[config.mk]
export PLATFORM = ihp-sg13g2
export DESIGN_NAME = riio_gpi_ctrl
export DESIGN_NICKNAME = d
export VERILOG_FILES = /design/src/rtl/riio_gpi_ctrl.sv
export SDC_FILE = /design/constraint.sdc
export NUM_CORES = 1
export LEC_CHECK = 0
export ABC_AREA = 0
export ABC_CLOCK_PERIOD_IN_PS = 1800
export BUFFER_PORTS_ARGS = -buffer_cell sg13g2_buf_4
export CAP_MARGIN = 20
export CORE_AREA = 20 20 83 86
export DETAILED_ROUTE_END_ITERATION = 10
export DIE_AREA = 0 0 103 106
export PLACE_DENSITY = 0.81
export SLEW_MARGIN = 5
export SYNTH_ARGS = -nofsm -noshare
export SYNTH_HDL_FRONTEND = slang
export SYNTH_SLANG_ARGS = --single-unit
[constraint.sdc]
create_clock -name CLK_I -period 1.8 [get_ports CLK_I]
set_clock_uncertainty 0.15 [all_clocks]
set_input_delay 0.36 -clock CLK_I [delete_from_list [all_inputs] [get_ports CLK_I]]
set_output_delay 0.36 -clock CLK_I [all_outputs]
set_load 0.02 [all_outputs]
[src/rtl/riio_gpi_ctrl.sv]
// riio_gpi_ctrl: GPI pull-up pad controller - input-enable settle sequencing, Schmitt config,
// 2-flop sync, debounce and edge interrupt. Edge/IRQ logic is built only with RIIO_GPI_CTRL_IRQ_EN.
module riio_gpi_ctrl #(
   parameter int DEB_W      = 8,
   parameter int SETTLE_CYC = 4
) (
   input  logic             CLK_I,
   input  logic             RSTN_I,
   input  logic             EN_I,
   input  logic [1:0]       STE_CFG_I,
   input  logic [DEB_W-1:0] DEB_LIM_I,
   input  logic [1:0]       IRQ_MODE_I,
   input  logic             IRQ_CLR_I,
   input  logic [1:0]       PAD_DI_I,
   output logic             PAD_IE_O,
   output logic [1:0]       PAD_STE_O,
   output logic             LEVEL_O,
   output logic             VALID_O,
   output logic             EDGE_O,
   output logic             IRQ_O
);

   localparam int SETTLE_EFF = (SETTLE_CYC < 2) ? 2 : SETTLE_CYC;
   localparam int SET_W      = $clog2(SETTLE_EFF);
   localparam logic [SET_W-1:0] SETTLE_LOAD = SET_W'(SETTLE_EFF - 1);

   typedef enum logic [1:0] {
      ST_OFF    = 2'd0,
      ST_SETTLE = 2'd1,
      ST_ACTIVE = 2'd2
   } state_t;

   state_t             r_state;
   state_t             w_state_nxt;
   logic [SET_W-1:0]   r_settle;
   logic [SET_W-1:0]   w_settle_nxt;
   logic [DEB_W-1:0]   r_cnt;
   logic [DEB_W-1:0]   w_cnt_nxt;
   logic               r_level;
   logic               w_level_nxt;
   logic               r_valid;
   logic               w_valid_nxt;
   logic               r_ie;
   logic               w_ie_nxt;
   logic [1:0]         r_ste;
   logic [1:0]         w_ste_nxt;
   logic               r_sync1;
   logic               r_sync2;
   logic               w_chg;
   logic               w_rise;
   logic [DEB_W:0]     w_lim_eff;
   logic [DEB_W:0]     w_cnt_inc;

   // One extra bit keeps count+1 from wrapping when the limit is at its maximum.
   assign w_lim_eff = (DEB_LIM_I == {DEB_W{1'b0}}) ? {{DEB_W{1'b0}}, 1'b1} : {1'b0, DEB_LIM_I};
   assign w_cnt_inc = {1'b0, r_cnt} + {{DEB_W{1'b0}}, 1'b1};

   // Next-state, settle countdown and debounce decisions
   always_comb begin
      w_state_nxt  = r_state;
      w_settle_nxt = r_settle;
      w_cnt_nxt    = r_cnt;
      w_level_nxt  = r_level;
      w_valid_nxt  = r_valid;
      w_ie_nxt     = r_ie;
      w_ste_nxt    = r_ste;
      w_chg        = 1'b0;
      w_rise       = 1'b0;
      case (r_state)
         ST_OFF: begin
            w_valid_nxt = 1'b0;
            w_level_nxt = 1'b0;
            w_cnt_nxt   = {DEB_W{1'b0}};
            if (EN_I) begin
               w_state_nxt  = ST_SETTLE;
               w_ste_nxt    = STE_CFG_I;
               w_settle_nxt = SETTLE_LOAD;
               w_ie_nxt     = 1'b1;
            end else begin
               w_state_nxt  = ST_OFF;
               w_ie_nxt     = 1'b0;
            end
         end
         ST_SETTLE: begin
            if (!EN_I) begin
               w_state_nxt = ST_OFF;
               w_ie_nxt    = 1'b0;
            end else if (r_settle == {SET_W{1'b0}}) begin
               w_state_nxt = ST_ACTIVE;
               w_valid_nxt = 1'b1;
               w_level_nxt = r_sync2;
               w_cnt_nxt   = {DEB_W{1'b0}};
            end else begin
               w_settle_nxt = r_settle - SET_W'(1);
            end
         end
         ST_ACTIVE: begin
            if (!EN_I) begin
               w_state_nxt = ST_OFF;
               w_ie_nxt    = 1'b0;
               w_valid_nxt = 1'b0;
               w_level_nxt = 1'b0;
               w_cnt_nxt   = {DEB_W{1'b0}};
            end else if (r_sync2 == r_level) begin
               w_cnt_nxt   = {DEB_W{1'b0}};
            end else if (w_cnt_inc >= w_lim_eff) begin
               w_level_nxt = r_sync2;
               w_cnt_nxt   = {DEB_W{1'b0}};
               w_chg       = 1'b1;
               w_rise      = r_sync2;
            end else begin
               w_cnt_nxt   = w_cnt_inc[DEB_W-1:0];
            end
         end
         default: begin
            w_state_nxt = ST_OFF;
            w_ie_nxt    = 1'b0;
            w_valid_nxt = 1'b0;
            w_level_nxt = 1'b0;
            w_cnt_nxt   = {DEB_W{1'b0}};
         end
      endcase
   end

   // State, sequencing, synchroniser and debounce registers
   always_ff @(posedge CLK_I or negedge RSTN_I) begin
      if (!RSTN_I) begin
         r_state  <= ST_OFF;
         r_settle <= {SET_W{1'b0}};
         r_cnt    <= {DEB_W{1'b0}};
         r_level  <= 1'b0;
         r_valid  <= 1'b0;
         r_ie     <= 1'b0;
         r_ste    <= 2'b00;
         r_sync1  <= 1'b0;
         r_sync2  <= 1'b0;
      end else begin
         r_state  <= w_state_nxt;
         r_settle <= w_settle_nxt;
         r_cnt    <= w_cnt_nxt;
         r_level  <= w_level_nxt;
         r_valid  <= w_valid_nxt;
         r_ie     <= w_ie_nxt;
         r_ste    <= w_ste_nxt;
         r_sync1  <= PAD_DI_I[0];
         r_sync2  <= r_sync1;
      end
   end

   assign PAD_IE_O  = r_ie;
   assign PAD_STE_O = r_ste;
   assign LEVEL_O   = r_level;
   assign VALID_O   = r_valid;

`ifdef RIIO_GPI_CTRL_IRQ_EN
   logic r_chg;
   logic r_rise;
   logic r_edge;
   logic r_irq;
   logic w_unused;

   assign w_unused = PAD_DI_I[1];

   // Qualified edge pulse one cycle after a level change; sticky IRQ where set beats clear
   always_ff @(posedge CLK_I or negedge RSTN_I) begin
      if (!RSTN_I) begin
         r_chg  <= 1'b0;
         r_rise <= 1'b0;
         r_edge <= 1'b0;
         r_irq  <= 1'b0;
      end else begin
         r_chg  <= w_chg;
         r_rise <= w_rise;
         r_edge <= r_chg & ((r_rise & IRQ_MODE_I[0]) | (!r_rise & IRQ_MODE_I[1]));
         r_irq  <= r_edge | (r_irq & !IRQ_CLR_I);
      end
   end

   assign EDGE_O = r_edge;
   assign IRQ_O  = r_irq;
`else
   logic w_unused;

   assign w_unused = ^{PAD_DI_I[1], IRQ_MODE_I, IRQ_CLR_I, w_chg, w_rise};
   assign EDGE_O   = 1'b0;
   assign IRQ_O    = 1'b0;
`endif

endmodule
After elaboration in Yosys (flattened, before gate mapping). Cells that the tools add are included.

Register bits: 19. Word-level logic and storage cells: 63.

$add $sub $neg: 2. Magnitude comparators: 1. Equal/unequal tests: 12. Muxes and demuxes: 28. Reductions and logical operators: 11.

Operator list (number): $mux W8 (6); $pmux W8 S2 (1); $mux W2 (6); $ne A2 B2 Y1 const B (6); $mux W1 (10); $add A8 B1 Y9 const B (1); $ge A9 B8 Y1 (1); $ne A3 B3 Y1 const B (3); $logic_not A8 Y1 (1); $reduce_and A4 Y1 (2); $pmux W1 S2 (3); $pmux W2 S3 (1); $reduce_and A2 Y1 (3); $logic_not A2 Y1 (2); $pmux W2 S2 (1); $reduce_and A3 Y1 (1); $eq A2 B1 Y1 const B (1); $eq A2 B2 Y1 const B (1); $reduce_bool A2 Y1 (1); $reduce_or A2 Y1 (1); $sub A2 B1 Y2 const B (1); $eq A1 B1 Y1 (1).

Depth between registers and ports, before layout. Gate-level depths: netlist of the first run.

Depth in word-level cells: 7. Depth in mapped cells: 9.

Worst setup path after synthesis of the first run. Ideal clock, no wire load.

Kind: input -> register. From: input DEB_LIM_I[7]. To: register r_level, in the netlist LEVEL_O. Setup time: 0.127 ns. Arrival: 1.204 ns. Required time: 1.523 ns. Setup slack: 0.319 ns. Stages: 8. Buffers on the path: 1. Path through: nor2b_1 -> nand2b_1 -> a221oi_1 -> and4_1 -> a221oi_1 -> buf_4 -> nand2b_1 -> o21ai_1.

Longest elaborated chain between the ends: 5.

Ends and longest elaborated chain: from (decl) (RTL line 11) `input logic [DEB_W-1:0] DEB_LIM_I,`; $logic_not A8 Y1 (RTL line 55) `assign w_lim_eff = (DEB_LIM_I == {DEB_W{1'b0}}) ? {{DEB_W{1'b0}}, 1'b1} : {1'b0, DEB_LIM_I};`; $mux W8 * (RTL line 55); $ge A9 B8 Y1 * (RTL line 106) `end else if (w_cnt_inc >= w_lim_eff) begin`; $ne A3 B3 Y1 (no source line) *; $reduce_and A4 Y1 (no source line) *; to (signal assigned) (RTL line 141) `r_level <= w_level_nxt;`; to (decl) (RTL line 39) `logic r_level;`.

Every way passes the cells marked *; elsewhere a longest branch is shown, timed or not. A chain may end at the register's enable or synchronous reset.

Final worst setup path of the first run.
From: register r_cnt[1]. To: register r_level, in the netlist LEVEL_O.

Longest elaborated chain between the ends: 4.

Ends and longest elaborated chain: from (decl) (RTL line 37) `logic [DEB_W-1:0] r_cnt;`; from (signal assigned) (RTL line 130) `r_cnt <= {DEB_W{1'b0}};`; from (signal assigned) (RTL line 140) `r_cnt <= w_cnt_nxt;`; $add A8 B1 Y9 (RTL line 56) `assign w_cnt_inc = {1'b0, r_cnt} + {{DEB_W{1'b0}}, 1'b1};`; $ge A9 B8 Y1 (RTL line 106); $ne A3 B3 Y1 (no source line); $reduce_and A4 Y1 (no source line).

Every way passes these cells.

==> results of run 1 <==
[placed cells by master (no fill, tap or decap), types with 2 or more instances in the layout]
| master | Yosys | routed |
|---|---|---|
| buf_2 | 0 | 6 |
| a221oi_1 | 5 | 5 |
| mux2_1 | 2 | 2 |
| nand2_2 | 2 | 2 |
| nor3_1 | 4 | 4 |
| a21o_1 | 3 | 3 |
| inv_1 | 11 | 12 |
| nor2b_1 | 6 | 6 |
| buf_4 | 1 | 18 |
| nor4_1 | 6 | 6 |
| nand2b_1 | 10 | 10 |
| dfrbpq_2 | 0 | 2 |
| dfrbpq_1 | 19 | 17 |
| tielo | 1 | 2 |
| and2_1 | 3 | 3 |
| a21oi_1 | 9 | 9 |
| o21ai_1 | 21 | 21 |
| nor2_1 | 8 | 8 |
| nand2_1 | 6 | 6 |
| and3_1 | 3 | 3 |
| xnor2_1 | 3 | 3 |
| a22oi_1 | 3 | 3 |
| or2_1 | 2 | 2 |
| buf_1 | 2 | 8 |
[registers in the layout, summed over array words and instances, names as in the netlist]
name / cells
PAD_STE_O: 2
VALID_O: 1
LEVEL_O: 1
r_sync1: 1
r_sync2: 1
r_settle: 2
r_cnt: 8
r_state: 2
PAD_IE_O: 1
[path summary, 6_finish.rpt]
| kind | depth (start not counted) | slack [ps] | to |
|---|---|---|---|
| worst max-delay path | 8 | 130 | LEVEL_O |
| worst min-delay path | 0 | 50 | r_sync2 |
| worst max register to register | 8 | 130 | LEVEL_O |
| worst min register to register | 0 | 50 | r_sync2 |
| max in group asynchronous | 2 | 1010 | r_state[0] |
| min in group asynchronous | 1 | 230 | r_cnt[3] |
[stage by stage]
stage	area [µm²]	setup WS, ps	instances
after detailed placement	2360	97.9	160
final	2440	134	169
after global placement	2360	135	160
after global routing	2440	-1.20	169
after CTS	2410	89.9	166
after floorplan	2110	319	140
[kinds of logic after synthesis]
group	count (synthesis)	share of synthesized area, %
simple gates	55	24.7
mux	2	1.73
other cells	1	0.345
flops	19	44.3
compound gates	42	20.5
buf+inv	16	5.70
xor+xnor	4	2.76
[worst max-delay path, delay by kind of cell (launching register included)]
| kind | cells | cell delay (ps) |
|---|---|---|
| AO/OA/AOI/OAI | 3 | 390 |
| buffers and inverters | 1 | 140 |
| flip-flops | 1 | 230 |
| AND/OR/NAND/NOR | 4 | 630 |
[per-layer routing]
metal	vias up	wire length, µm
Metal5	-	0
Metal1	565	-
Metal2	475	2000
Metal4	0	210
Metal3	52	1600
[report_power, final]
part           switching, mW  total (mW)  internal [mW]
sequential            0.0257       0.650          0.624
clock                 0.0873       0.144         0.0568
combinational         0.0946       0.176         0.0812
[cell type report]
| type | instances | area [µm²] |
|---|---|---|
| Timing Repair Buffer | 27 | 328 |
| Fill cell | 189 | 1340 |
| Tie cell | 2 | 14.5 |
| Sequential cell | 19 | 934 |
| Multi-Input combinational cell | 103 | 1040 |
| Clock buffer | 5 | 45.4 |
| Inverter | 12 | 67.1 |
| Clock inverter | 1 | 5.44 |
[what timing repair did]
item / CTS / global route
setup endpoints to repair: 0 / 1
setup buffers: 0 / 3
resized for setup: 0 / 2
==> run_results.csv, run 1 <==
group,metric,value,unit
logic_synthesis,ys_types,31,
setup_path,path_cells,"and4_2 -> nand2_2 -> a221oi_1 -> and4_1 -> a221oi_1 -> buf_2 -> nand2b_1 -> o21ai_1",
sta,finalCriticalPeriod,1670,ps
logic_synthesis,ys_top_cells_by_count,"o21ai_1 (21), dfrbpq_1 (19), inv_1 (11)",
setup_path,cpPeakStageDelay,230,ps
route,vias,1092,
setup_path,regToRegStartpoint,"r_cnt[1]",
setup_path,arrival,1570,ps
setup_path,crit_slowest_cell,"dfrbpq_2",
setup_path,crit_type,"register to register",
clock_tree,cts_sinks,19,
layout,antenna_cells,0,
setup_path,crit_path_start_kind,"register",
pwr,power,970,µW
grt,grt_pass1_wl,6.42,mm
grt,grt_use_metal3,7.67,%
min_path,worstHoldStart,"r_sync1",
clock_tree,clkTransAtPathRegs,50,ps
sta,post-route-period-util,92.5,%
pwr,power_density,398,nW/µm²
sta,fmax,600,MHz
placement,portBuffers,18,
floorplan,io_pins,25,
floorplan,initial_core_util,55.7,%
setup_path,crit_path_start,"r_cnt[1]",
logic_synthesis,ys_seq_area_share,44.3,%
sta,hold_viol,0,
floorplan,taps,0,
route,dr.pass1.iters,4,
setup_path,cp.required,1700,ps
grt,grt_pass1_vias,1092,
route,avgRoutedWirePerCell,22.6,µm
grt,track_usage,5.34,%
logic_synthesis,synth_top_area_share,44.3,%
setup_path,crit_fanout,8,
floorplan,die_h,106,µm
min_path,hold_class,"register to register",
route,drc,0,
route,drt-total-wl,3.82,mm
clock_tree,clkLatencyLatePin,190,ps
logic_synthesis,synth_cells,139,
sta,drv_fanout,0,
logic_synthesis,yosys.area.top_type,"dfrbpq_1",
placement,gp_routability_congestion,0.483,
sta,finalSetupTns,0,ps
layout,drive_above_1_share,18.3,%
logic_synthesis,yosys_most_used_dff,"dfrbpq_1",
route,dr.first_iter.drc_count,95,
clock_tree,cts.htree.levels,2,
clock_tree,cts_buffers,5,
logic_synthesis,yosys.cell_count.top_type,"o21ai_1",
floorplan,die_x,103,µm
grt,grt-ovfl-total,0,
clock_tree,cts-root-buf,"buf_2",
placement,place_hpwl,3.02,mm
layout,utilization,64.6,%
floorplan,core-area,3770,µm²
layout,area_delta_synth_final,16.1,%
pwr,cellLeakagePower,97.9,nW
grt,antenna_found_initial,0,
clock_tree,cts_hold_buf,0,
sta,tightestPinTransition,274,ps
pwr,max-vdd-ir-drop,2370,µV
floorplan,die_area,10900,µm²
logic_synthesis,yosys_warnings,1,
logic_synthesis,syn_area_per_cell,15.1,µm²
sta,worst_hold_slack,50.1,ps
sta,setup_violations,0,
logic_synthesis,syn_area,2100,µm²
route,antenna_left,0,
route,via_per_inst,6.46,
setup_path,crit_path_frequent_cell,"a221oi_1",
grt,grt_start_max_net_pins,9,
sta,finalMaxSlewViolations,0,
layout,nets,188,
grt,metal4_usage,0,%
clock_tree,cts_tree,"done",
sta,relSlewSlack,89.1,%
clock_tree,clockBufferDepth,2,
outcome,status,"completed",
logic_synthesis,synth.area.top_cells,"dfrbpq_1 (44%), o21ai_1 (9.1%), nand2b_1 (4.3%)",
floorplan,rows,16,
logic_synthesis,synth_seq_cells,19,
grt,busiest_layer,"Metal2",
job,cap_violations,0,
grt,metal2_usage,14.8,%
setup_path,cp-end-kind,"register",
(Power assumes the default switching activity.)
==> inputs of run 2 (changes only) <==
ABC_CLOCK_PERIOD_IN_PS = 1450   (was 1800)
CORE_AREA = not set   (was 20 20 83 86)
CORE_MARGIN = 20   (was not set)
CORE_UTILIZATION = 50   (was not set)
DIE_AREA = not set   (was 0 0 103 106)
PLACE_DENSITY = 0.79   (was 0.81)
REMOVE_ABC_BUFFERS = 1   (was not set)
clock period = 1.45 ns   (was 1.8 ns; I/O delays follow)
==> run 2 against run 1 <==
Effect of this change: the run now ends with setup timing unresolved; flip-flop and latch count unchanged; die area up 0.64%; final cell count up 24%; sequential share of layout area down 4.4 points; non-clock buffer count up 40; critical endpoint is now r_cnt[5]; largest power group unchanged.
==> run_results.csv, run 2 (synthesized netlist as in run 1, its figures left out) <==
group,metric,value,unit
setup_path,cp-end-kind,"register",
placement,place_hpwl,3.32,mm
floorplan,core-area,3890,µm²
floorplan,die_x,105,µm
floorplan,rows,16,
clock_tree,cts-root-buf,"buf_2",
route,dr.first_iter.drc_count,89,
layout,final_cell_mix,"buf_1 (44), o21ai_1 (21), buf_4 (18)",
pwr,switching_share,21.8,%
sta,setup_violations,9,
layout,final_common_cell,"buf_1",
route,drc,0,
sta,rsz0062_at_grt,"yes",
sta,finalCriticalPeriod,1640,ps
route,antenna_left,0,
route,avgRoutedWirePerCell,21.8,µm
pwr,power_density,440,nW/µm²
pwr,net-switching-power,265,µW
floorplan,taps,0,
floorplan,initial_core_util,54.0,%
grt,grt-ovfl-total,0,
pwr,max-vdd-ir-drop,5700,µV
grt,grt_start_max_net_pins,9,
route,drt-total-wl,4.55,mm
grt,grt_pass1_vias,1233,
placement,portBuffers,18,
layout,drive_above_1_share,18.7,%
setup_path,arrival,1540,ps
placement,gp_routability_congestion,0.473,
layout,utilization,71.0,%
floorplan,die_h,105,µm
setup_path,endpoint,"r_cnt[5]",
pwr,internal_power,950,µW
layout,area_delta_synth_final,31.5,%
clock_tree,cts_tree,"done",
pwr,clkPwrFrac,15.0,%
clock_tree,clkLatencyLatePin,180,ps
sta,post-route-period-util,113,%
floorplan,die_area,11000,µm²
sta,hold_viol,0,
setup_path,rr_endpoint,"r_cnt[5]",
sta,fin_ws,-185,ps
route,vias,1278,
sta,tightestPinTransition,313,ps
sta,finalMaxSlewViolations,0,
pwr,cellLeakagePower,87.3,nW
grt,antenna_found_initial,0,
setup_path,crit_type,"register to register",
layout,nets,228,
layout,fillCellCount,188,
clock_tree,cts.htree.levels,2,
grt,grt_pass1_wl,7.44,mm
setup_path,cp.required,1350,ps
setup_path,crit_path_start_kind,"register",
sta,relSlewSlack,87.5,%
sta,fmax,612,MHz
min_path,worstHoldStart,"PAD_DI_I[0]",
layout,largest_reg_flops,8,
layout,antenna_cells,0,
clock_tree,clkTransAtPathRegs,60,ps
setup_path,crit_fanout,7,
pwr,p_comb_share,18.8,%
floorplan,io_pins,25,
setup_path,crit_path_start,"r_cnt[1]",
outcome,violations,"setup timing",
clock_tree,cts_sinks,19,
sta,worst_hold_slack,41.9,ps
clock_tree,clockBufferDepth,2,
layout,top_register,"r_cnt",
route,via_per_inst,6.11,
clock_tree,cts_buffers,5,
grt,track_usage,6.15,%
sta,drv_fanout,0,
setup_path,regToRegStartpoint,"r_cnt[1]",
outcome,status,"finished with violations",
pwr,seqPwrFrac,66.2,%
setup_path,r2r.worst_path.cells,11,
route,dr.pass1.iters,4,
setup_path,r2r_slack,-190,ps
min_path,hold_class,"input port to register",
job,cap_violations,0,
run 2: stage by stage:
step | total power, mW | TNS [ps] | setup slack, ps | instance area [µm²] | cells
2_1_floorplan | 0.933 | -895 | -138 | 2060 | 136
3_3_place_gp | 1.03 | -748 | -118 | 2520 | 182
3_5_place_dp | 1.04 | -1120 | -180 | 2520 | 182
4_1_cts | 1.22 | -549 | -92.7 | 2720 | 205
5_1_grt | 1.26 | -1990 | -260 | 2760 | 209
6_report | 1.22 | -1390 | -185 | 2760 | 209
run 2: worst max-delay path, cell delays in order, from the launching register on:
cell and delay, ps:
dfrbpq_2 220, buf_8 80, nand2_2 50, xnor2_1 130, buf_1 100, a21oi_1 30
or4_1 230, a221oi_1 160, buf_2 150, buf_2 100, o21ai_1 50, o21ai_1 40
run 2: final cells by class:
class | instances | area [µm²] | area share (%)
Multi-Input combinational cell | 103 | 1050 | 38.1
Sequential cell | 19 | 936 | 33.9
Timing Repair Buffer | 67 | 640 | 23.2
Inverter | 12 | 68.9 | 2.50
Clock buffer | 5 | 45.4 | 1.64
Tie cell | 2 | 14.5 | 0.525
Clock inverter | 1 | 5.44 | 0.197
run 2: what timing repair did:
action	CTS	global route
pin swaps	8	3
cloned	0	0
resized for setup	8	3
hold buffers	0	0
setup buffers	17	4
setup endpoints to repair	9	9
run 2: power by group through the flow:
stage	combinational (mW)	clock (mW)	sequential, mW
2_1_floorplan	0.106	0	0.827
3_3_place_gp	0.217	0	0.814
3_5_place_dp	0.224	0	0.816
4_1_cts	0.228	0.184	0.805
5_1_grt	0.248	0.204	0.809
6_report	0.228	0.182	0.805
run 2: worst min-delay path by stage:
stage	slack, ps	cells past startpoint	endpoint
floorplan	30	0	r_sync2
global placement	30	0	r_sync2
detailed placement	50	0	r_sync2
CTS	40	1	r_sync1
global route	20	1	r_sync1
finish	40	1	r_sync1
run 2: layer usage:
metal | routed length, µm | vias up | track usage [%]
Metal5 | 0 | - | 0
Metal4 | 353 | 0 | 0.587
Metal3 | 1680 | 71 | 8.10
Metal2 | 2510 | 558 | 17.3
Metal1 | - | 649 | -
==> inputs of run 3 (changes only) <==
CORE_UTILIZATION = 51   (was 50)
CTS_BUF_LIST = sg13g2_buf_4   (was not set)
PLACE_DENSITY = 0.8   (was 0.79)
==> run 3 against run 2 <==
Effect of this change: the flow still finishes with violations (setup timing); routed wire length decreased by 2.7%; cell area increased by 2.5%; utilization increased by 2.3 points; global-route usage decreased by 0.19 points; critical path depth decreased by 2.
==> run_results.csv, run 3 (synthesized netlist as in run 1, its figures left out) <==
group,metric,value,unit
outcome,status,"finished with violations",
outcome,violations,"setup timing",
clock_tree,clkTransAtPathRegs,40,ps
grt,grt_pass1_wl,7.19,mm
grt,track_usage,5.96,%
placement,gp_routability_congestion,0.506,
clock_tree,clockBufferDepth,2,
grt,grt_start_max_net_pins,9,
grt,antenna_found_initial,0,
pwr,power_density,453,nW/µm²
setup_path,arrival,1480,ps
clock_tree,cts_buffers,5,
clock_tree,cts.htree.levels,2,
sta,rsz0062_at_grt,"yes",
setup_path,crit_type,"register to register",
placement,portBuffers,18,
job,cap_violations,0,
sta,drv_fanout,0,
pwr,cellLeakagePower,83.5,nW
floorplan,rows,16,
route,drc,0,
layout,final_area,2830,µm²
floorplan,initial_core_util,54.4,%
clock_tree,cts_sinks,19,
setup_path,cp.required,1350,ps
setup_path,crit_slowest_cell,"dfrbpq_2",
placement,pre_cts_slack,-166,ps
sta,finalCriticalPeriod,1580,ps
route,antenna_left,0,
layout,nets,230,
layout,fillCellCount,173,
layout,antenna_cells,0,
min_path,whs_path_depth,0,
route,vias,1248,
min_path,hold_class,"register to register",
sta,fmax,631,MHz
floorplan,taps,0,
floorplan,io_pins,25,
layout,area_delta_synth_final,34.8,%
sta,hold_viol,0,
pwr,max-vdd-ir-drop,2400,µV
sta,finalSetupTns,-973,ps
placement,dpl_cell_area,2550,µm²
route,drt-total-wl,4.43,mm
layout,utilization,73.4,%
sta,tightestPinTransition,290,ps
layout,top_register,"r_cnt",
floorplan,die_area,10900,µm²
layout,largest_reg_flops,8,
setup_path,r2r_slack,-130,ps
setup_path,r2r.worst_path.cells,9,
clock_tree,cts_hold_buf,0,
floorplan,die_x,104,µm
setup_path,cp-end-kind,"register",
layout,final_cell_mix,"buf_1 (46), buf_4 (23), o21ai_1 (21)",
setup_path,cpPeakStageDelay,210,ps
sta,finalMaxSlewViolations,0,
setup_path,crit_path_start_kind,"register",
grt,grt-ovfl-total,0,
layout,final_common_cell,"buf_1",
grt,grt_pass1_vias,1191,
floorplan,die_h,104,µm
sta,post-route-period-util,109,%
sta,setup_violations,9,
clock_tree,clkLatencyLatePin,190,ps
route,dr.first_iter.drc_count,139,
setup_path,crit_fanout,7,
clock_tree,cts-root-buf,"buf_4",
route,avgRoutedWirePerCell,21.0,µm
setup_path,path_cells,"buf_1 -> and4_2 -> nand2_2 -> a221oi_1 -> and4_1 -> a221oi_1 -> buf_8 -> nand2b_1 -> o21ai_1",
route,via_per_inst,5.91,
route,dr.pass1.iters,4,
clock_tree,cts_tree,"done",
sta,relSlewSlack,88.4,%
layout,drive_above_1_share,19.4,%
sta,fin_ws,-134,ps
placement,place_hpwl,3.28,mm
floorplan,core-area,3860,µm²
setup_path,crit_path_frequent_cell,"a221oi_1",
run 3: changes by cell type in the layout (fill, tap and decap cells not counted), sizes merged:
cell,delta
buf,+2
run 3: through the flow:
step | hold slack [ps] | power, mW | cells
after floorplan | 33.6 | 0.933 | 136
after global routing | 30.6 | 1.33 | 211
after global placement | 34.6 | 1.03 | 184
final | 42.9 | 1.28 | 211
after detailed placement | 41.2 | 1.04 | 184
after CTS | 40.7 | 1.29 | 205
run 3: final cells by class:
cell class              count  area [µm²]  area share [%]
tie cells                   2        14.5           0.512
repair buffers             69         670            23.6
flip-flops and latches     19         936            33.1
clock buffers               5        72.6            2.56
inverters                  12        68.9            2.43
multi-input cells         103        1070            37.6
clock inverters             1        5.44           0.192
run 3: routing by layer:
metal / track usage, % / wire, µm
Metal2: 16.8 / 2450
Metal3: 7.94 / 1690
Metal4: 0.364 / 286
Metal5: 0 / 0
run 3: repair_timing:
item | in CTS | in global routing
resized for setup | 6 | 7
pin swaps | 6 | 7
setup buffers | 15 | 7
endpoints found under the setup margin | 9 | 9
cloned | 0 | 0
run 3: final timing paths:
| check | from | to |
|---|---|---|
| max reg2reg | r_cnt[0] | LEVEL_O |
| max in group asynchronous | RSTN_I | r_settle[0] |
| min reg2reg | r_sync1 | r_sync2 |
| min in group asynchronous | RSTN_I | r_cnt[6] |
| max | r_cnt[0] | LEVEL_O |
| min | r_sync1 | r_sync2 |
run 3: power by group:
| group | switching, mW | internal [mW] | total (mW) |
|---|---|---|---|
| clock | 0.113 | 0.129 | 0.241 |
| sequential | 0.0321 | 0.778 | 0.810 |
| combinational | 0.122 | 0.109 | 0.231 |
| total | 0.267 | 1.02 | 1.28 |
run 3: worst max-delay path: cells and delay by family, from the launching register on:
family	cells	cell delay, ps
compound gates	3	370
buf+inv	2	190
flops	1	210
simple gates	4	520
